This run uses the IHP SG13G2 PDK with a modified .lib file. The gates' delay, capacitance and power values were changed, so the results differ from those of the original IHP SG13G2. The other PDK files (.lef, .gds, wire RC) are unchanged.

### config.mk
export PLATFORM = ihp-sg13g2
export DESIGN_NAME = rbus_pkt_fifo2ch
export DESIGN_NICKNAME = d
export VERILOG_FILES = /design/src/rtl/rbus_pkg.sv /design/src/rtl/rbus_lane_fifo.sv /design/src/rtl/rbus_pkt_fifo2ch.sv
export SDC_FILE = /design/constraint.sdc
export NUM_CORES = 2
export LEC_CHECK = 0
export BUFFER_PORTS_ARGS = -buffer_cell sg13g2_buf_4
export CORE_MARGIN = 22
export CORE_UTILIZATION = 55
export CTS_CLUSTER_DIAMETER = 40
export DETAILED_ROUTE_END_ITERATION = 12
export LIB_FILES = /design/modified/sg13g2_stdcell_typ_1p20V_25C.lib
export PLACE_DENSITY = 0.77
export SLEW_MARGIN = 20
export SYNTH_ARGS = -nofsm -noshare
export SYNTH_HDL_FRONTEND = slang
export SYNTH_MEMORY_MAX_BITS = 65536
export SYNTH_SLANG_ARGS = --single-unit
### constraint.sdc
create_clock -name clk -period 5.5 [get_ports clk]
set_input_delay 0.55 -clock clk [delete_from_list [all_inputs] [get_ports clk]]
set_output_delay 0.55 -clock clk [all_outputs]
set_load 0.005 [all_outputs]
### src/rtl/rbus_pkg.sv
// Shared rbus definitions: word layout, header field positions and the
// output-side state encoding used by the two-lane packet buffer.
package rbus_pkg;

    localparam int RBUS_W        = 72;
    localparam int RBUS_LANE_BIT = 71;
    localparam int RBUS_LEN_LSB  = 64;
    localparam int RBUS_LEN_MSB  = 67;
    localparam int RBUS_MAX_PKT  = 9;

    // Width of the header payload-count field, and of a stored packet
    // length (header word included, so one extra bit).
    localparam int RBUS_LEN_W  = RBUS_LEN_MSB - RBUS_LEN_LSB + 1;
    localparam int RBUS_PLEN_W = RBUS_LEN_W + 1;

    typedef logic [RBUS_W-1:0] rbus_word_t;

    typedef enum logic {
        OUT_IDLE = 1'b0,
        OUT_SEND = 1'b1
    } out_state_t;

    // Payload word count carried in a header word.
    function automatic logic [RBUS_LEN_W-1:0] rbus_hdr_len(input rbus_word_t w);
        return w[RBUS_LEN_MSB:RBUS_LEN_LSB];
    endfunction

endpackage

### src/rtl/rbus_lane_fifo.sv
// Single-lane word FIFO with a companion length FIFO holding the committed
// word count of every stored packet. Up to two packets can be committed in
// one cycle (a truncated packet plus a zero-payload header that closed it).
module rbus_lane_fifo
    import rbus_pkg::*;
#(
    parameter  int DEPTH   = 32,
    parameter  int MAX_PKT = RBUS_MAX_PKT,
    localparam int AW      = $clog2(DEPTH),
    localparam int CW      = AW + 1
) (
    input  logic                   clk,
    input  logic                   rst,
    input  logic                   wr_en,
    input  rbus_word_t             wr_data,
    input  logic                   push_a,
    input  logic [RBUS_PLEN_W-1:0] len_a,
    input  logic                   push_b,
    input  logic [RBUS_PLEN_W-1:0] len_b,
    input  logic                   rd_en,
    input  logic                   pop,
    output rbus_word_t             rd_data,
    output logic [RBUS_PLEN_W-1:0] head_len,
    output logic [CW-1:0]          free,
    output logic [CW-1:0]          pkt_cnt,
    output logic                   rdy,
    output logic                   empty
);

    rbus_word_t             mem     [DEPTH];
    logic [RBUS_PLEN_W-1:0] len_mem [DEPTH];

    logic [AW-1:0] wp, rp, lwp, lrp;
    logic [CW-1:0] cnt, pcnt, cnt_nxt, pcnt_nxt;

    assign rd_data  = mem[rp];
    assign head_len = len_mem[lrp];
    assign free     = CW'(DEPTH) - cnt;
    assign pkt_cnt  = pcnt;

    // Word and packet occupancy after this cycle's writes, commits and reads.
    always_comb begin
        cnt_nxt  = cnt + CW'(wr_en) - CW'(rd_en);
        pcnt_nxt = pcnt + CW'(push_a) + CW'(push_b) - CW'(pop);
    end

    // Storage arrays; the older (truncated) packet length goes in first.
    always_ff @(posedge clk) begin
        if (wr_en) mem[wp] <= wr_data;
        if (push_a) len_mem[lwp] <= len_a;
        if (push_b) len_mem[push_a ? lwp + AW'(1) : lwp] <= len_b;
    end

    // Pointers, counters and the registered readiness/empty flags.
    always_ff @(posedge clk) begin
        if (!rst) begin
            wp    <= '0;
            rp    <= '0;
            lwp   <= '0;
            lrp   <= '0;
            cnt   <= '0;
            pcnt  <= '0;
            rdy   <= 1'b1;
            empty <= 1'b1;
        end else begin
            wp    <= wp + AW'(wr_en);
            rp    <= rp + AW'(rd_en);
            lwp   <= lwp + AW'(push_a) + AW'(push_b);
            lrp   <= lrp + AW'(pop);
            cnt   <= cnt_nxt;
            pcnt  <= pcnt_nxt;
            rdy   <= (CW'(DEPTH) - cnt_nxt) >= CW'(MAX_PKT);
            empty <= (cnt_nxt == '0);
        end
    end

endmodule

### src/rtl/rbus_pkt_fifo2ch.sv
// Two-lane store-and-forward rbus packet buffer. Incoming packets are sorted
// into per-lane FIFOs by the header lane bit; only complete packets are sent
// downstream, one whole packet at a time, arbitrated between lanes.
//
// Handshake: upstream starts a packet on lane k only when i_rdy[k] was 1, then
// streams its words with i_stb (no backpressure inside a packet). Downstream
// readiness o_rdy[k] means lane k can take one whole packet; it is looked at
// only when choosing the next packet, never during one.
module rbus_pkt_fifo2ch
    import rbus_pkg::*;
#(
    parameter int DEPTH   = 32,
    parameter int MAX_PKT = RBUS_MAX_PKT
) (
    input  logic              clk,
    input  logic              rst,
    input  logic              i_stb,
    input  logic              i_sof,
    input  logic [RBUS_W-1:0] i_data,
    output logic [1:0]        i_rdy,
    output logic [1:0]        i_rdyE,
    output logic              o_stb,
    output logic              o_sof,
    output logic [RBUS_W-1:0] o_data,
    input  logic [1:0]        o_rdy,
    input  logic [1:0]        o_rdyE,
    output logic              ff_err
);

    localparam int CW = $clog2(DEPTH) + 1;
    localparam int PW = RBUS_PLEN_W;

    // Input framing state
    logic                  in_open_q, in_open_n;
    logic                  in_lane_q, in_lane_n;
    logic [RBUS_LEN_W-1:0] in_rem_q,  in_rem_n;
    logic [PW-1:0]         in_wcnt_q, in_wcnt_n;
    logic                  err_q,     err_n;

    logic          hdr_lane;
    logic [RBUS_LEN_W-1:0] hdr_len;
    logic [1:0]    wr_en, push_a, push_b;
    logic [PW-1:0] len_b;

    // Lane FIFO views
    rbus_word_t    rd_data  [2];
    logic [PW-1:0] head_len [2];
    logic [CW-1:0] free     [2];
    logic [CW-1:0] pkt_cnt  [2];
    logic [1:0]    rd_en, pop;

    // Output FSM state
    out_state_t    state_q, state_n;
    logic          sel_q,   sel_n;
    logic [PW-1:0] ocnt_q,  ocnt_n;
    logic          first_q, first_n;
    logic          rr_q,    rr_n;
    logic          o_stb_n, o_sof_n;
    rbus_word_t    o_data_n;
    logic [1:0]    elig, pref;
    logic          win;

    assign hdr_lane = i_data[RBUS_LANE_BIT];
    assign hdr_len  = rbus_hdr_len(i_data);
    assign ff_err   = err_q;

    for (genvar k = 0; k < 2; k++) begin : g_lane
        rbus_lane_fifo #(
            .DEPTH  (DEPTH),
            .MAX_PKT(MAX_PKT)
        ) u_lane (
            .clk     (clk),
            .rst     (rst),
            .wr_en   (wr_en[k]),
            .wr_data (i_data),
            .push_a  (push_a[k]),
            .len_a   (in_wcnt_q),
            .push_b  (push_b[k]),
            .len_b   (len_b),
            .rd_en   (rd_en[k]),
            .pop     (pop[k]),
            .rd_data (rd_data[k]),
            .head_len(head_len[k]),
            .free    (free[k]),
            .pkt_cnt (pkt_cnt[k]),
            .rdy     (i_rdy[k]),
            .empty   (i_rdyE[k])
        );
    end

    // Input framing: route words to lanes, close packets, flag protocol errors.
    // A packet whose header was dropped keeps a word count of zero, so its
    // payload is discarded and it is never committed.
    always_comb begin
        in_open_n = in_open_q;
        in_lane_n = in_lane_q;
        in_rem_n  = in_rem_q;
        in_wcnt_n = in_wcnt_q;
        err_n     = err_q;
        wr_en     = '0;
        push_a    = '0;
        push_b    = '0;
        len_b     = '0;
        if (i_stb && i_sof) begin
            if (in_open_q) begin
                err_n = 1'b1;
                if (in_wcnt_q != '0) push_a[in_lane_q] = 1'b1;
            end
            in_wcnt_n = '0;
            if (free[hdr_lane] != '0) begin
                wr_en[hdr_lane] = 1'b1;
                in_wcnt_n       = PW'(1);
            end else begin
                err_n = 1'b1;
            end
            in_lane_n = hdr_lane;
            in_rem_n  = hdr_len;
            len_b     = in_wcnt_n;
            if (hdr_len == '0) begin
                in_open_n = 1'b0;
                if (in_wcnt_n != '0) push_b[hdr_lane] = 1'b1;
            end else begin
                in_open_n = 1'b1;
            end
        end else if (i_stb) begin
            if (!in_open_q) begin
                err_n = 1'b1;
            end else begin
                if (in_wcnt_q != '0) begin
                    if (free[in_lane_q] != '0) begin
                        wr_en[in_lane_q] = 1'b1;
                        in_wcnt_n        = in_wcnt_q + PW'(1);
                    end else begin
                        err_n = 1'b1;
                    end
                end
                in_rem_n = in_rem_q - RBUS_LEN_W'(1);
                len_b    = in_wcnt_n;
                if (in_rem_q == RBUS_LEN_W'(1)) begin
                    in_open_n = 1'b0;
                    if (in_wcnt_n != '0) push_b[in_lane_q] = 1'b1;
                end
            end
        end
    end

    // Input framing registers and the sticky error flag.
    always_ff @(posedge clk) begin
        if (!rst) begin
            in_open_q <= 1'b0;
            in_lane_q <= 1'b0;
            in_rem_q  <= '0;
            in_wcnt_q <= '0;
            err_q     <= 1'b0;
        end else begin
            in_open_q <= in_open_n;
            in_lane_q <= in_lane_n;
            in_rem_q  <= in_rem_n;
            in_wcnt_q <= in_wcnt_n;
            err_q     <= err_n;
        end
    end

    // Output arbitration and send sequencing. Lanes whose downstream is empty
    // are preferred; ties go to the lane after the one served last.
    always_comb begin
        state_n  = state_q;
        sel_n    = sel_q;
        ocnt_n   = ocnt_q;
        first_n  = first_q;
        rr_n     = rr_q;
        o_stb_n  = 1'b0;
        o_sof_n  = 1'b0;
        o_data_n = o_data;
        rd_en    = '0;
        pop      = '0;
        elig[0]  = (pkt_cnt[0] != '0) && o_rdy[0];
        elig[1]  = (pkt_cnt[1] != '0) && o_rdy[1];
        pref     = elig & o_rdyE;
        if (pref == 2'b00) pref = elig;
        win      = (pref == 2'b11) ? rr_q : pref[1];
        case (state_q)
            OUT_IDLE: begin
                if (pref != 2'b00) begin
                    sel_n   = win;
                    ocnt_n  = head_len[win];
                    first_n = 1'b1;
                    state_n = OUT_SEND;
                end
            end
            OUT_SEND: begin
                rd_en[sel_q] = 1'b1;
                o_stb_n      = 1'b1;
                o_sof_n      = first_q;
                o_data_n     = rd_data[sel_q];
                first_n      = 1'b0;
                ocnt_n       = ocnt_q - PW'(1);
                if (ocnt_q == PW'(1)) begin
                    pop[sel_q] = 1'b1;
                    rr_n       = ~sel_q;
                    state_n    = OUT_IDLE;
                end
            end
            default: state_n = OUT_IDLE;
        endcase
    end

    // Output FSM registers and registered output word.
    always_ff @(posedge clk) begin
        if (!rst) begin
            state_q <= OUT_IDLE;
            sel_q   <= 1'b0;
            ocnt_q  <= '0;
            first_q <= 1'b0;
            rr_q    <= 1'b0;
            o_stb   <= 1'b0;
            o_sof   <= 1'b0;
            o_data  <= '0;
        end else begin
            state_q <= state_n;
            sel_q   <= sel_n;
            ocnt_q  <= ocnt_n;
            first_q <= first_n;
            rr_q    <= rr_n;
            o_stb   <= o_stb_n;
            o_sof   <= o_sof_n;
            o_data  <= o_data_n;
        end
    end

endmodule

### ihp-sg13g2_excerpts/config.mk
# Some lines of ihp-sg13g2/config.mk
# A value set with ?= is a default, which the design's own settings replace.
export DONT_USE_CELLS += \
sg13g2_lgcp_1 \
sg13g2_sighold \
sg13g2_slgcp_1 \
sg13g2_dfrbp_2
export CORE_MARGIN ?= 17.5
export PLACE_DENSITY ?= 0.65
export MIN_ROUTING_LAYER    ?= Metal2
export MAX_ROUTING_LAYER    ?= Metal5
### ihp-sg13g2_excerpts/tech.lef
# Some lines of ihp-sg13g2/lef/sg13g2_tech.lef
LAYER Metal1
  TYPE ROUTING ;
  DIRECTION HORIZONTAL ;
  PITCH 0.42 ;
  WIDTH 0.16 ;
END Metal1
LAYER Metal2
  TYPE ROUTING ;
  DIRECTION VERTICAL ;
  PITCH 0.48 ;
  WIDTH 0.20 ;
END Metal2
LAYER Metal3
  TYPE ROUTING ;
  DIRECTION HORIZONTAL ;
  PITCH 0.42 ;
  WIDTH 0.20 ;
END Metal3
LAYER Metal4
  TYPE ROUTING ;
  DIRECTION VERTICAL ;
  PITCH 0.48 ;
  WIDTH 0.20 ;
END Metal4
LAYER Metal5
  TYPE ROUTING ;
  DIRECTION HORIZONTAL ;
  PITCH 0.42 ;
  WIDTH 0.20 ;
END Metal5
# Some lines of ihp-sg13g2/lef/sg13g2_stdcell.lef
SITE CoreSite
  CLASS CORE ;
  SIZE 0.48 BY 3.78 ;
END CoreSite
### ihp-sg13g2_excerpts/setRC.tcl
# Some lines of ihp-sg13g2/setRC.tcl
# Resistance in kohm and capacitance in pF, per um of wire. Final timing uses extracted values instead.
set_layer_rc -layer Metal2 -resistance 2.53519E-03 -capacitance 1.69121E-04
set_layer_rc -layer Metal3 -resistance 1.54329E-03 -capacitance 1.82832E-04
set_layer_rc -layer Metal4 -resistance 6.31424E-04 -capacitance 1.66454E-04
set_layer_rc -layer Metal5 -resistance 6.84051E-04 -capacitance 8.57431E-05
set_wire_rc -signal -resistance 2.07259E-03 -capacitance 1.73072E-04
set_wire_rc -clock -resistance 2.48603E-03 -capacitance 1.44812E-04
### ihp-sg13g2_excerpts/modified/cells.lib
/* modified .lib: these are not the original PDK's values */
/* Excerpt of the modified library that the flow read. Cells: for some kinds of gate, the type with
   the most total area after synthesis. Some cells of the worst setup path after synthesis are
   included. Some of that path's arcs have their delay table, with only the index points near the
   path's slews and loads. Where several tables fit an arc's edges, the slowest sets its delay;
   tables that set no delay on this path are left out. The other tables are samples, cut to their
   first index points. Other cells, attributes and tables are omitted. */
/* /design/modified/sg13g2_stdcell_typ_1p20V_25C.lib (modified) */
library (sg13g2_stdcell_typ_1p20V_25C) {
  delay_model : table_lookup;
  capacitive_load_unit (1,pf);
  leakage_power_unit : "1pW";
  time_unit : "1ns";
  voltage_unit : "1V";
  nom_voltage : 1.2;
  power_lut_template (POWER_7x7ds1) {
    variable_1 : input_transition_time;
    variable_2 : total_output_net_capacitance;
  }
  lu_table_template (TIMING_DELAY_7x7ds1) {
    variable_1 : input_net_transition;
    variable_2 : total_output_net_capacitance;
  }
  power_lut_template (passive_POWER_7x1ds1) {
    variable_1 : input_transition_time;
  }
  cell (sg13g2_a21o_1) {
    area : 12.7008;
    pin (X) {
      direction : "output";
      function : "((A1*A2)+B1)";
      timing () {
        related_pin : "B1";
        timing_sense : positive_unate;
        timing_type : combinational;
        when : "(A1 * !A2)";
        cell_fall (TIMING_DELAY_7x7ds1) {
          index_1 ("0.0186, 0.0966, 0.174");
          index_2 ("0.001, 0.0234, 0.039");
          values ( \
            "0.0901402, 0.154753, 0.190701", \
            "0.12255, 0.187535, 0.223801", \
            "0.146158, 0.212662, 0.249121" \
          );
        }
      }
    }
    pin (A1) {
      direction : "input";
      capacitance : 0.00220124;
      rise_capacitance : 0.00219508;
      fall_capacitance : 0.0022074;
    }
    pin (A2) {
      direction : "input";
      capacitance : 0.00227395;
      rise_capacitance : 0.00230963;
      fall_capacitance : 0.00223826;
    }
    pin (B1) {
      direction : "input";
      capacitance : 0.00213162;
      rise_capacitance : 0.00218373;
      fall_capacitance : 0.00207952;
    }
  }
  cell (sg13g2_a22oi_1) {
    area : 10.8486;
    cell_leakage_power : 65.2665;
    pin (Y) {
      direction : "output";
      function : "!((A1*A2)+(B1*B2))";
    }
    pin (A1) {
      direction : "input";
      capacitance : 0.00251392;
      rise_capacitance : 0.00249526;
      fall_capacitance : 0.00253259;
    }
    pin (A2) {
      direction : "input";
      capacitance : 0.00250751;
      rise_capacitance : 0.00254912;
      fall_capacitance : 0.00246591;
    }
    pin (B1) {
      direction : "input";
      capacitance : 0.00246067;
      rise_capacitance : 0.00257179;
      fall_capacitance : 0.00234957;
    }
    pin (B2) {
      direction : "input";
      capacitance : 0.00244247;
      rise_capacitance : 0.00249382;
      fall_capacitance : 0.00239112;
    }
  }
  cell (sg13g2_and2_1) {
    area : 9.072;
    cell_leakage_power : 60.5484;
    pin (X) {
      direction : "output";
      function : "(A*B)";
    }
    pin (A) {
      direction : "input";
      capacitance : 0.00233916;
      rise_capacitance : 0.00234082;
      fall_capacitance : 0.00233748;
    }
    pin (B) {
      direction : "input";
      capacitance : 0.00233323;
      rise_capacitance : 0.00238234;
      fall_capacitance : 0.00228412;
    }
  }
  cell (sg13g2_and3_1) {
    area : 12.7008;
    pin (X) {
      direction : "output";
      function : "(A*B*C)";
      timing () {
        related_pin : "C";
        timing_sense : positive_unate;
        timing_type : combinational;
        cell_rise (TIMING_DELAY_7x7ds1) {
          index_1 ("0.0186, 0.0966, 0.174");
          index_2 ("0.001, 0.0234, 0.039");
          values ( \
            "0.0864914, 0.149792, 0.186841", \
            "0.11088, 0.174729, 0.211696", \
            "0.128334, 0.193408, 0.230587" \
          );
        }
      }
    }
    pin (A) {
      direction : "input";
      capacitance : 0.00233286;
      rise_capacitance : 0.00232631;
      fall_capacitance : 0.0023394;
    }
    pin (B) {
      direction : "input";
      capacitance : 0.00231326;
      rise_capacitance : 0.00235201;
      fall_capacitance : 0.00227451;
    }
    pin (C) {
      direction : "input";
      capacitance : 0.00232068;
      rise_capacitance : 0.00237048;
      fall_capacitance : 0.00227088;
    }
  }
  cell (sg13g2_buf_1) {
    area : 7.2576;
    cell_leakage_power : 90.4599;
    pin (X) {
      direction : "output";
      function : "A";
      internal_power () {
        related_pin : "A";
        rise_power (POWER_7x7ds1) {
          index_1 ("0.0186, 0.0966");
          index_2 ("0.001, 0.0234");
          values ( \
            "0.00474297, 0.00508327", \
            "0.00451773, 0.00479666" \
          );
        }
      }
    }
    pin (A) {
      direction : "input";
      capacitance : 0.00258026;
      rise_capacitance : 0.00261371;
      fall_capacitance : 0.00254682;
    }
  }
  cell (sg13g2_buf_8) {
    area : 23.5872;
    pin (X) {
      direction : "output";
      function : "A";
      timing () {
        related_pin : "A";
        timing_sense : positive_unate;
        timing_type : combinational;
        cell_rise (TIMING_DELAY_7x7ds1) {
          index_1 ("0.0186, 0.0966, 0.174");
          index_2 ("0.001, 0.1872");
          values ( \
            "0.0525182, 0.120988", \
            "0.0880578, 0.157633", \
            "0.111179, 0.182601" \
          );
        }
      }
    }
    pin (A) {
      direction : "input";
      capacitance : 0.00976499;
      rise_capacitance : 0.00992809;
      fall_capacitance : 0.0096019;
    }
  }
  cell (sg13g2_dfrbpq_1) {
    area : 48.9888;
    cell_leakage_power : 214.417;
    pin (Q) {
      direction : "output";
      function : "IQ";
      timing () {
        related_pin : "CLK";
        timing_sense : non_unate;
        timing_type : rising_edge;
        cell_rise (TIMING_DELAY_7x7ds1) {
          index_1 ("0.0186, 0.0966, 0.174");
          index_2 ("0.001, 0.0234, 0.039");
          values ( \
            "0.156312, 0.221556, 0.264872", \
            "0.193883, 0.259702, 0.303134", \
            "0.219552, 0.28525, 0.328671" \
          );
        }
      }
    }
    pin (CLK) {
      direction : "input";
      capacitance : 0.00282507;
      rise_capacitance : 0.00302874;
      fall_capacitance : 0.00258746;
      internal_power () {
        rise_power (passive_POWER_7x1ds1) {
          index_1 ("0.0186, 0.0966, 0.174");
          values ( \
            "0.00706995, 0.00682272, 0.00683962" \
          );
        }
      }
    }
    pin (D) {
      direction : "input";
      capacitance : 0.00144801;
      rise_capacitance : 0.00143772;
      fall_capacitance : 0.00145831;
    }
    pin (RESET_B) {
      direction : "input";
      capacitance : 0.00518839;
      rise_capacitance : 0.00519852;
      fall_capacitance : 0.00517995;
    }
    ff (IQ,IQN) {
      clear : "RESET_B'";
      clocked_on : "CLK";
      next_state : "D";
    }
  }
  cell (sg13g2_inv_1) {
    area : 5.4432;
    cell_leakage_power : 30.8716;
    pin (Y) {
      direction : "output";
      function : "!(A)";
      timing () {
        related_pin : "A";
        timing_sense : negative_unate;
        timing_type : combinational;
        cell_rise (TIMING_DELAY_7x7ds1) {
          index_1 ("0.0186, 0.0966, 0.174");
          index_2 ("0.001, 0.0234, 0.039");
          values ( \
            "0.0183026, 0.0755582, 0.114042", \
            "0.0354517, 0.113367, 0.153384", \
            "0.0440188, 0.143317, 0.188001" \
          );
        }
      }
    }
    pin (A) {
      direction : "input";
      capacitance : 0.00289612;
      rise_capacitance : 0.00294839;
      fall_capacitance : 0.00284387;
    }
  }
  cell (sg13g2_mux2_1) {
    area : 18.144;
    cell_leakage_power : 167.511;
    pin (X) {
      direction : "output";
      function : "(!S*A0)+(S*A1)";
      timing () {
        related_pin : "S";
        timing_sense : negative_unate;
        timing_type : combinational;
        when : "(A0 * !A1)";
        cell_fall (TIMING_DELAY_7x7ds1) {
          index_1 ("0.0186, 0.0966");
          index_2 ("0.001, 0.0234, 0.039");
          values ( \
            "0.119202, 0.176028, 0.207097", \
            "0.147913, 0.204677, 0.235852" \
          );
        }
      }
      internal_power () {
        related_pin : "S";
        rise_power (POWER_7x7ds1) {
          index_1 ("0.0186, 0.0966");
          index_2 ("0.001, 0.0234");
          values ( \
            "0.00780602, 0.00813334", \
            "0.00772747, 0.00803819" \
          );
        }
      }
    }
    pin (A0) {
      direction : "input";
      capacitance : 0.00283616;
      rise_capacitance : 0.00287947;
      fall_capacitance : 0.00279284;
    }
    pin (A1) {
      direction : "input";
      capacitance : 0.0029423;
      rise_capacitance : 0.00298544;
      fall_capacitance : 0.00289917;
    }
    pin (S) {
      direction : "input";
      capacitance : 0.00515132;
      rise_capacitance : 0.00519852;
      fall_capacitance : 0.00510411;
    }
  }
  cell (sg13g2_nand2_1) {
    area : 7.2576;
    cell_leakage_power : 34.1232;
    pin (Y) {
      direction : "output";
      function : "!(A*B)";
    }
    pin (A) {
      direction : "input";
      capacitance : 0.00239532;
      rise_capacitance : 0.00242994;
      fall_capacitance : 0.0023607;
    }
    pin (B) {
      direction : "input";
      capacitance : 0.00247184;
      rise_capacitance : 0.0025697;
      fall_capacitance : 0.00237397;
    }
  }
  cell (sg13g2_nand3b_1) {
    area : 12.7008;
    pin (Y) {
      direction : "output";
      function : "!(!A_N*B*C)";
      timing () {
        related_pin : "A_N";
        timing_sense : positive_unate;
        timing_type : combinational;
        cell_fall (TIMING_DELAY_7x7ds1) {
          index_1 ("0.0186, 0.0966");
          index_2 ("0.001, 0.0234");
          values ( \
            "0.0890933, 0.250447", \
            "0.12602, 0.287395" \
          );
        }
      }
    }
    pin (A_N) {
      direction : "input";
      capacitance : 0.00184472;
      rise_capacitance : 0.00186959;
      fall_capacitance : 0.00181985;
    }
    pin (B) {
      direction : "input";
      capacitance : 0.00246766;
      rise_capacitance : 0.0025554;
      fall_capacitance : 0.00237993;
    }
    pin (C) {
      direction : "input";
      capacitance : 0.00248157;
      rise_capacitance : 0.00258225;
      fall_capacitance : 0.00238088;
    }
  }
  cell (sg13g2_nor2_1) {
    area : 7.2576;
    cell_leakage_power : 67.9973;
    pin (Y) {
      direction : "output";
      function : "!(A+B)";
    }
    pin (A) {
      direction : "input";
      capacitance : 0.00252376;
      rise_capacitance : 0.00250011;
      fall_capacitance : 0.00254742;
    }
    pin (B) {
      direction : "input";
      capacitance : 0.00242282;
      rise_capacitance : 0.002484;
      fall_capacitance : 0.00236163;
    }
  }
  cell (sg13g2_nor4_1) {
    area : 10.8864;
    pin (Y) {
      direction : "output";
      function : "!(A+B+C+D)";
      timing () {
        related_pin : "D";
        timing_sense : negative_unate;
        timing_type : combinational;
        cell_rise (TIMING_DELAY_7x7ds1) {
          index_1 ("0.0186, 0.0966");
          index_2 ("0.001, 0.0234, 0.039");
          values ( \
            "0.0869645, 0.415634, 0.639392", \
            "0.116803, 0.446715, 0.671519" \
          );
        }
      }
    }
    pin (A) {
      direction : "input";
      capacitance : 0.002479;
      rise_capacitance : 0.00245049;
      fall_capacitance : 0.0025075;
    }
    pin (B) {
      direction : "input";
      capacitance : 0.00249249;
      rise_capacitance : 0.00248491;
      fall_capacitance : 0.00250006;
    }
    pin (C) {
      direction : "input";
      capacitance : 0.00246703;
      rise_capacitance : 0.00247852;
      fall_capacitance : 0.00245554;
    }
    pin (D) {
      direction : "input";
      capacitance : 0.00235105;
      rise_capacitance : 0.0024273;
      fall_capacitance : 0.00227481;
    }
  }
  cell (sg13g2_o21ai_1) {
    area : 9.072;
    cell_leakage_power : 50.656;
    pin (Y) {
      direction : "output";
      function : "!((A1+A2)*B1)";
      timing () {
        related_pin : "A2";
        timing_sense : negative_unate;
        timing_type : combinational;
        cell_rise (TIMING_DELAY_7x7ds1) {
          index_1 ("0.0186, 0.0966");
          index_2 ("0.001, 0.0234");
          values ( \
            "0.0900651, 0.333201", \
            "0.135362, 0.388068" \
          );
        }
      }
    }
    pin (A1) {
      direction : "input";
      capacitance : 0.00330412;
      rise_capacitance : 0.0033949;
      fall_capacitance : 0.00321334;
    }
    pin (A2) {
      direction : "input";
      capacitance : 0.00327379;
      rise_capacitance : 0.00345699;
      fall_capacitance : 0.00309059;
    }
    pin (B1) {
      direction : "input";
      capacitance : 0.00314544;
      rise_capacitance : 0.00323363;
      fall_capacitance : 0.00305725;
    }
  }
  cell (sg13g2_or2_1) {
    area : 9.072;
    cell_leakage_power : 66.6391;
    pin (X) {
      direction : "output";
      function : "(A+B)";
      timing () {
        related_pin : "A";
        timing_sense : positive_unate;
        timing_type : combinational;
        cell_rise (TIMING_DELAY_7x7ds1) {
          index_1 ("0.0186, 0.0966");
          index_2 ("0.001, 0.0234, 0.039");
          values ( \
            "0.0687674, 0.149256, 0.202244", \
            "0.114107, 0.195234, 0.248287" \
          );
        }
      }
    }
    pin (A) {
      direction : "input";
      capacitance : 0.00251812;
      rise_capacitance : 0.00250849;
      fall_capacitance : 0.00252775;
    }
    pin (B) {
      direction : "input";
      capacitance : 0.00234306;
      rise_capacitance : 0.00239594;
      fall_capacitance : 0.00229018;
    }
  }
  cell (sg13g2_tiehi) {
    area : 7.2576;
    cell_leakage_power : 26.7104;
    pin (L_HI) {
      direction : "output";
      function : "1";
    }
  }
  cell (sg13g2_xnor2_1) {
    area : 14.5152;
    cell_leakage_power : 107.122;
    pin (Y) {
      direction : "output";
      function : "!(A^B)";
      timing () {
        related_pin : "A";
        timing_sense : non_unate;
        timing_type : combinational;
        cell_rise (TIMING_DELAY_7x7ds1) {
          index_1 ("0.0186, 0.0966");
          index_2 ("0.001, 0.0234");
          values ( \
            "0.0636434, 0.218106", \
            "0.0958672, 0.255742" \
          );
        }
      }
    }
    pin (A) {
      direction : "input";
      capacitance : 0.00640884;
      rise_capacitance : 0.00644668;
      fall_capacitance : 0.006371;
    }
    pin (B) {
      direction : "input";
      capacitance : 0.00580067;
      rise_capacitance : 0.00582496;
      fall_capacitance : 0.00577639;
    }
  }
}
# results with the modified .lib
* Word-level counts from Yosys, hierarchy flattened
Memory sizes are Yosys's and may differ from the RTL's. A register that Yosys moved wholly into a read port is not among the register bits.
Cells that the tools add are included.
** Storage, ports and cells
- Register bits :: 163
- Bits in writable memories :: 4928
- Input port bits :: 80
- Output and inout bits :: 79
- Word-level logic and storage cells :: 206
- Memories kept :: 4
** Memory list
- g_lane[0].u_lane.mem :: depth 32, bits a word 72, rd ports 1, clocked after memory_dff 1, wr ports 1, RTL line rbus_lane_fifo.sv:30 : rbus_word_t mem [DEPTH];
- g_lane[1].u_lane.mem :: depth 32, bits a word 72, rd ports 1, clocked after memory_dff 1, wr ports 1, RTL line rbus_lane_fifo.sv:30
- g_lane[0].u_lane.len_mem :: depth 32, bits a word 5, rd ports 1, clocked after memory_dff 1, wr ports 2, RTL line rbus_lane_fifo.sv:31 : logic [RBUS_PLEN_W-1:0] len_mem [DEPTH];
- g_lane[1].u_lane.len_mem :: depth 32, bits a word 5, rd ports 1, clocked after memory_dff 1, wr ports 2, RTL line rbus_lane_fifo.sv:31
** Cells by class
- $add $sub $neg :: 29
- Magnitude comparators :: 12
- Equal/unequal tests :: 7
- Mux-type cells :: 93
- Bitwise gates (word level) :: 7
- Reductions and logical operators :: 25
** Operators with widths (count)
- 72-bit 2-to-1 mux :: 3
- 5-bit 2-to-1 mux :: 22
- 5-bit by 1-bit adder with 5-bit output :: 10
- 2-bit 2-to-1 mux :: 20
- 6-bit by 1-bit adder with 6-bit output :: 6
- 6-bit 2-to-1 mux :: 6
- 1-bit 2-to-1 mux :: 33
- 6-bit nonzero test :: 4
- 6-bit by 1-bit subtractor with 6-bit output :: 4
- 6-bit subtractor, first input constant :: 4
- 5-bit by 1-bit adder with 5-bit output, second input constant :: 3
- 5-bit nonzero test :: 3
- 6-bit by 4-bit >= comparator with 1-bit output, second input constant :: 2
- 6-bit logical NOT :: 2
- 4-bit 2-to-1 mux :: 3
- 5-bit one-hot mux with 2 select lines :: 1
- 2-bit >= comparator, second input constant :: 4
- 1-bit NOT with 2-bit output :: 4
- 2-bit AND reduction :: 4
- 1-bit logical AND :: 6
- 1-bit by 2-bit less-than comparator with 1-bit output, second input constant :: 3
- 3-bit inequality test, second input constant :: 2
- 2-bit nonzero test :: 3
- 5-bit by 1-bit equality test with 1-bit output, second input constant :: 1
- other kinds (14) :: 20

* Logic depth before layout (Yosys ltp)
- Depth in word-level cells :: 18
- Gate-level depth with buffers :: 18
- Gate-level depth less buffers :: 8

* Hierarchy
Synthesis repeated with hierarchy kept, for this count alone.
** Unflattened totals
- Cells, all modules :: 15836
- Area total of the unflattened synthesis :: 433235.9 sq um
** By module, submodules not included
- rbus_lane_fifo (g_lane[1].u_lane) :: instances 1, cells each 7655, area each 212357.0 sq um, seq. area each 122374.0 sq um
- rbus_lane_fifo (g_lane[0].u_lane) :: instances 1, cells each 7580, area each 211213.9 sq um, seq. area each 122374.0 sq um
- rbus_pkt_fifo2ch :: instances 1, cells each 601, area each 9665.0 sq um, seq. area each 4653.9 sq um

* Least setup slack after synthesis
OpenSTA, ideal clock, no wires.
- Path type :: input-to-reg
- From :: input port i_sof
- To :: memory g_lane[0].u_lane.mem[5][71] in the netlist's numbering
- Library setup time :: 0.121 ns
- Data arrival time :: 2.104 ns
- Data required time :: 5.379 ns
- Path slack :: 3.275 ns
- Stages on the path :: 16
- Buffers on the path :: 9
- Cell sequence :: buf_8 > nand3b_1 > buf_4 > buf_16 > a21o_1 > o21ai_1 > buf_2 > and3_1 > buf_2 > nand2_1 > buf_2 > nor4_1 > buf_2 > buf_8 > buf_16 > mux2_1
** Between the ends
- Cells in the longest elaborated chain, start to end :: 4
** RTL lines
- start: declaration :: RTL line rbus_pkt_fifo2ch.sv:18 : input logic i_sof,
- 1-bit logical AND :: RTL line rbus_pkt_fifo2ch.sv:104 : if (i_stb && i_sof) begin
- 2-bit 2-to-1 mux :: RTL line rbus_pkt_fifo2ch.sv:104
- 1-bit 2-to-1 mux :: RTL line rbus_lane_fifo.sv:49 : if (wr_en) mem[wp] <= wr_data;
- 1-bit 2-to-1 mux (implied by the code) :: RTL line rbus_lane_fifo.sv:49
- end: declaration :: RTL line rbus_lane_fifo.sv:30
Every way passes these cells.

* Final worst setup path
- From :: register in_open_q
- To :: memory g_lane[0].u_lane.mem[14][68] in the netlist's numbering
** Between the ends
- Cells in the longest elaborated chain, start to end :: 5
** RTL lines
- start: declaration :: RTL line rbus_pkt_fifo2ch.sv:34 : logic in_open_q, in_open_n;
- start signal: assignment :: RTL line rbus_pkt_fifo2ch.sv:156 : in_open_q <= in_open_n;
- 2-bit 2-to-1 mux :: RTL line rbus_pkt_fifo2ch.sv:126 : if (!in_open_q) begin
- 2-bit 2-to-1 mux :: RTL line rbus_pkt_fifo2ch.sv:125 : end else if (i_stb) begin
- 2-bit 2-to-1 mux :: RTL line rbus_pkt_fifo2ch.sv:104
- 1-bit 2-to-1 mux :: RTL line rbus_lane_fifo.sv:49
- 1-bit 2-to-1 mux (implied by the code) :: RTL line rbus_lane_fifo.sv:49
Every way passes these cells.

* Use of the excerpt's cells after synthesis
** Instances and area
- dfrbpq_1 :: count 5091, area of all instances 249402.0 sq um
- mux2_1 :: count 4684, area of all instances 84986.5 sq um
- buf_1 :: count 1106, area of all instances 8026.9 sq um
- buf_8 :: count 241, area of all instances 5684.5 sq um
- nand2_1 :: count 583, area of all instances 4231.2 sq um
- a22oi_1 :: count 376, area of all instances 4079.1 sq um
- o21ai_1 :: count 372, area of all instances 3374.8 sq um
- nor2_1 :: count 374, area of all instances 2714.3 sq um
- xnor2_1 :: count 42, area of all instances 609.6 sq um
- nor4_1 :: count 40, area of all instances 435.5 sq um
- inv_1 :: count 76, area of all instances 413.7 sq um
- and2_1 :: count 44, area of all instances 399.2 sq um
- or2_1 :: count 35, area of all instances 317.5 sq um
- a21o_1 :: count 21, area of all instances 266.7 sq um
- and3_1 :: count 7, area of all instances 88.9 sq um
- nand3b_1 :: count 3, area of all instances 38.1 sq um
- tiehi :: count 1, area of all instances 7.3 sq um
- other types (23) :: count 2859, area of all instances 69950.6 sq um
- all cells :: count 15955, area of all instances 435026.3 sq um

* Cell delays on the worst setup path before layout
OpenSTA, ideal clock, no wires.
** Start of the path
- Path type :: input-to-reg
- Arrival at the input port :: 0.5500 ns
** Arcs
- buf_8 :: arc A->X, transitions fall->fall, input slew 0.0000 ns, fanout 10, load capacitance 0.0256 pF, cell delay 0.0590 ns
- nand3b_1 :: arc A_N->Y, transitions fall->fall, input slew 0.0231 ns, fanout 1, load capacitance 0.0040 pF, cell delay 0.1131 ns
- buf_4 :: arc A->X, transitions fall->fall, input slew 0.0721 ns, fanout 3, load capacitance 0.0240 pF, cell delay 0.0980 ns
- buf_16 :: arc A->X, transitions fall->fall, input slew 0.0326 ns, fanout 10, load capacitance 0.0264 pF, cell delay 0.0699 ns
- a21o_1 :: arc B1->X, transitions fall->fall, input slew 0.0201 ns, fanout 2, load capacitance 0.0062 pF, cell delay 0.1057 ns
- o21ai_1 :: arc A2->Y, transitions fall->rise, input slew 0.0368 ns, fanout 1, load capacitance 0.0030 pF, cell delay 0.1229 ns
- buf_2 :: arc A->X, transitions rise->rise, input slew 0.1069 ns, fanout 6, load capacitance 0.0149 pF, cell delay 0.1113 ns
- and3_1 :: arc C->X, transitions rise->rise, input slew 0.0424 ns, fanout 1, load capacitance 0.0030 pF, cell delay 0.0997 ns
- buf_2 :: arc A->X, transitions rise->rise, input slew 0.0281 ns, fanout 5, load capacitance 0.0122 pF, cell delay 0.0731 ns
- nand2_1 :: arc B->Y, transitions rise->fall, input slew 0.0348 ns, fanout 1, load capacitance 0.0029 pF, cell delay 0.0567 ns
- buf_2 :: arc A->X, transitions fall->fall, input slew 0.0406 ns, fanout 5, load capacitance 0.0121 pF, cell delay 0.0811 ns
- nor4_1 :: arc D->Y, transitions fall->rise, input slew 0.0305 ns, fanout 1, load capacitance 0.0030 pF, cell delay 0.1214 ns
- buf_2 :: arc A->X, transitions rise->rise, input slew 0.1427 ns, fanout 2, load capacitance 0.0143 pF, cell delay 0.1212 ns
- buf_8 :: arc A->X, transitions rise->rise, input slew 0.0428 ns, fanout 8, load capacitance 0.1290 pF, cell delay 0.1108 ns
- buf_16 :: arc A->X, transitions rise->rise, input slew 0.0722 ns, fanout 10, load capacitance 0.0520 pF, cell delay 0.0865 ns
- mux2_1 :: arc S->X, transitions rise->fall, input slew 0.0274 ns, fanout 1, load capacitance 0.0015 pF, cell delay 0.1236 ns
** End of the path
- Data arrival time :: 2.1041 ns
- Data required time :: 5.3794 ns
- Path slack :: 3.2753 ns

# results with the modified .lib
==> reports/summary.txt <==
vias: 152151
clk root buf: buf_16
Tot Pwr: 84.06 mW
pwr/cell area: 155.4 nW/um^2
CTS sink count: 5091
CORE AREA: 789700 um^2
class of the worst hold path: in2reg
Worst Skew: 23.38 ps
GRT Util Overall: 14.36%
Tmin final: 4862 ps
NetSw: 18.03 mW
Max-Cap Viols: 0
post-DR vias/cell: 6.458
largest net degree at the start of global routing: 17
fmax: 205.7 MHz
Die X: 933.4 um
Routed WL: 1001000 um
grt ovf: 0
FP Rows: 235
WL/cell: 42.50 um
register area share after synthesis: 57.33%
post-layout worst setup margin: 637.8 ps
Worst setup SP type: register
Post-Syn Area: 435000 um^2
worst slack, placed: 610.2 ps
drc violations: 0
H-tree depth: 8
max-fanout violation count: 7
CTS tree: built
slew margin rel.: 23.51%
Worst-Skew Late Latency: 570 ps
Inserted Clock Buffers: 1262
Ys Warns: 1
nets: 22934
Tap Count: 0
post-synthesis cell type count: 40
Final setup viols: 0
Max rail drop VDD: 0.006359 V
Pint: 66.02 mW
switching share of power: 21.45%
crit path capture type: register
share of layout cells above drive strength 1: 10.36%
RSZ-0062 raised after global routing: false
Clock Power Share: 57.9%
flops & latches, synth: 5091
combinational share of power: 2.8%
die height: 933.4 um
Post-DP HPWL: 729100 um
Final period util: 88.40%
clk buf depth: 5
top post-synthesis cells by area: dfrbpq_1, mux2_1, mux4_1
placed instance count: 21525
post-CTS sizing: 0
drt pass-1 iters: 5
routability congestion estimate: 0.4948
Buffers on Ports: 158
worst path required time: 5940 ps
first-pass GRT wire length: 1414000 um
ANT nets after route: 0
measured slew at the worst slew-check pin: 1918 ps
Iter 0 DRT Violations: 10183
I/O pins: 159
sequential share of power: 39.3%
number of global-route vias before repair: 157428
Worst-path clk slew: 20 ps
Finished Layout Cells: 23559
Fin. Hold Viols: 0
setup TNS: 0 ps
CP max FO: 8
Min Hold Slack: 226.8 ps
Pleak: 10440 nW
failing checks: fanout limit
die footprint: 871200 um^2
initial core utilization: 55.09%
largest area contributor in the netlist: dfrbpq_1
Syn Inst Count: 15955
Setup Crit Path Kind: reg2reg
synth-to-layout area growth: 24.35%
antenna violations before repair: 31
Syn Area/Cell: 27.27 um^2
crit path DAT: 5310 ps
status: finished with violations
max-slew violation count: 0
Synth top area share: 57.33%
cell families (layout without fill, tap and decap cells):
group                  after synthesis  after routing  share of synthesized area, %
AND/OR/NAND/NOR                   1633           1633                         3.100
XOR/XNOR                            68             68                        0.2269
AO/OA/AOI/OAI                     1000           1000                         2.340
buffers and inverters             2050           4549                         4.958
multiplexers                      6112           6112                         32.04
flip-flops                        5091           5091                         57.33
other                                1           5106                      0.001668
final timing paths:
path,endpoint,cells after the start,slack [ps],startpoint
setup / recovery,g_lane[0].u_lane.mem[14][68],10,640,in_open_q
hold / removal,g_lane[0].u_lane.mem[15][30],2,230,i_data[30]
setup reg to reg,g_lane[0].u_lane.mem[14][68],10,640,in_open_q
hold reg to reg,g_lane[1].u_lane.len_mem[25][2],2,290,g_lane[1].u_lane.len_mem[25][2]
synthesized netlist by cell type:
master and number:
dfrbpq_1 5091, mux2_1 4684, mux4_1 1428, buf_1 1106
nand2_1 583, a22oi_1 376, nor2_1 374, o21ai_1 372
buf_2 360, buf_4 256, buf_8 241, nand2b_1 216
a21oi_1 164, nor2b_1 104, nand3_1 84, inv_1 76
a221oi_1 66, nor3_1 63, and2_1 44, xnor2_1 42
nor4_1 40, or2_1 35, nor2_2 26, xor2_1 26
a21o_1 21, nand4_1 19, nor3_2 19, buf_16 10
and3_1 7, or4_1 5, nand3b_1 3, or3_1 3
and4_1 2, nand2_2 2, nor2b_2 2, a21oi_2 1
inv_2 1, nand2b_2 1, nor4_2 1, tiehi 1
repair_timing:
item | CTS | global route
hold buffers | 63 | 2
setup buffers | 0 | 0
endpoints found under the hold margin | 221 | 4
registers in the layout, summed over array words and instances (netlist names), 2 cells and up:
register and cells:
ocnt_q 5, g_lane.u_lane.lwp 10, g_lane.u_lane.lrp 10, g_lane.u_lane.empty 2, g_lane.u_lane.cnt 12, g_lane.u_lane.rp 10, g_lane.u_lane.wp 10, g_lane.u_lane.mem 4608
g_lane.u_lane.len_mem 320, g_lane.u_lane.pkt_cnt 12, o_data 72, in_wcnt_q 5, g_lane.u_lane.rdy 2, in_rem_q 4
worst max-delay path, stage by stage (launching register included):
cell and delay (ps):
dfrbpq_1 290, nand3b_1 540, a21o_1 240, o21ai_1 860, nand2_1 450, nor3_2 360
nand3_1 1140, buf_4 340, buf_4 140, buf_2 190, mux2_1 150
through the flow:
| stage | util [%] | cell area (um^2) |
|---|---|---|
| after detailed placement | 59.60 | 470600 |
| final | 68.51 | 541000 |
| after global placement | 59.60 | 470600 |
| after CTS | 68.49 | 540900 |
| after floorplan | - | 472000 |
| after global routing | 68.50 | 540900 |
area by class of cell:
class / instances / area [um^2]
Antenna cell: 15 / 81.65
Tie cell: 5091 / 36950
Clock buffer: 1662 / 66630
Timing Repair Buffer: 2518 / 20830
Clock inverter: 292 / 2584
Multi-Input combinational cell: 8813 / 164100
Fill cell: 31067 / 248700
Sequential cell: 5091 / 249400
Inverter: 77 / 420.9
power groups by stage:
stage | combinational, mW | sequential (mW) | clock, mW
6_report | 2.38 | 33.0 | 48.6
5_1_grt | 2.60 | 33.1 | 50.1
4_1_cts | 2.28 | 33.0 | 48.4
3_5_place_dp | 2.21 | 33.2 | 0
3_3_place_gp | 2.19 | 33.2 | 0
2_1_floorplan | 1.65 | 33.1 | 0
layer usage:
metal	wire length (um)	share of wire, %	global-route usage [%]
Metal2	500000	50	33.90
Metal3	450500	45	23.64
Metal4	46520	4.6	0.6892
Metal5	4260	0.43	0.1186
placed cells by master (no fill, tap or decap), types with 42 or more instances in the layout:
cell type	netlist	final
mux2_1	4684	4684
nor3_1	63	63
nand3_1	84	84
dlygate4sd3_1	0	65
buf_4	256	202
buf_2	360	381
inv_2	1	165
dfrbpq_1	5091	5091
nand2_1	583	583
o21ai_1	372	372
nor2b_1	104	104
a221oi_1	66	66
a22oi_1	376	376
inv_1	76	76
buf_16	10	1365
nand2b_1	216	216
buf_8	241	145
tiehi	1	5091
and2_1	44	44
inv_4	0	128
xnor2_1	42	42
nor2_1	374	374
buf_1	1106	2022
mux4_1	1428	1428
a21oi_1	164	164
Note: power is estimated with default switching activity, not from simulation.
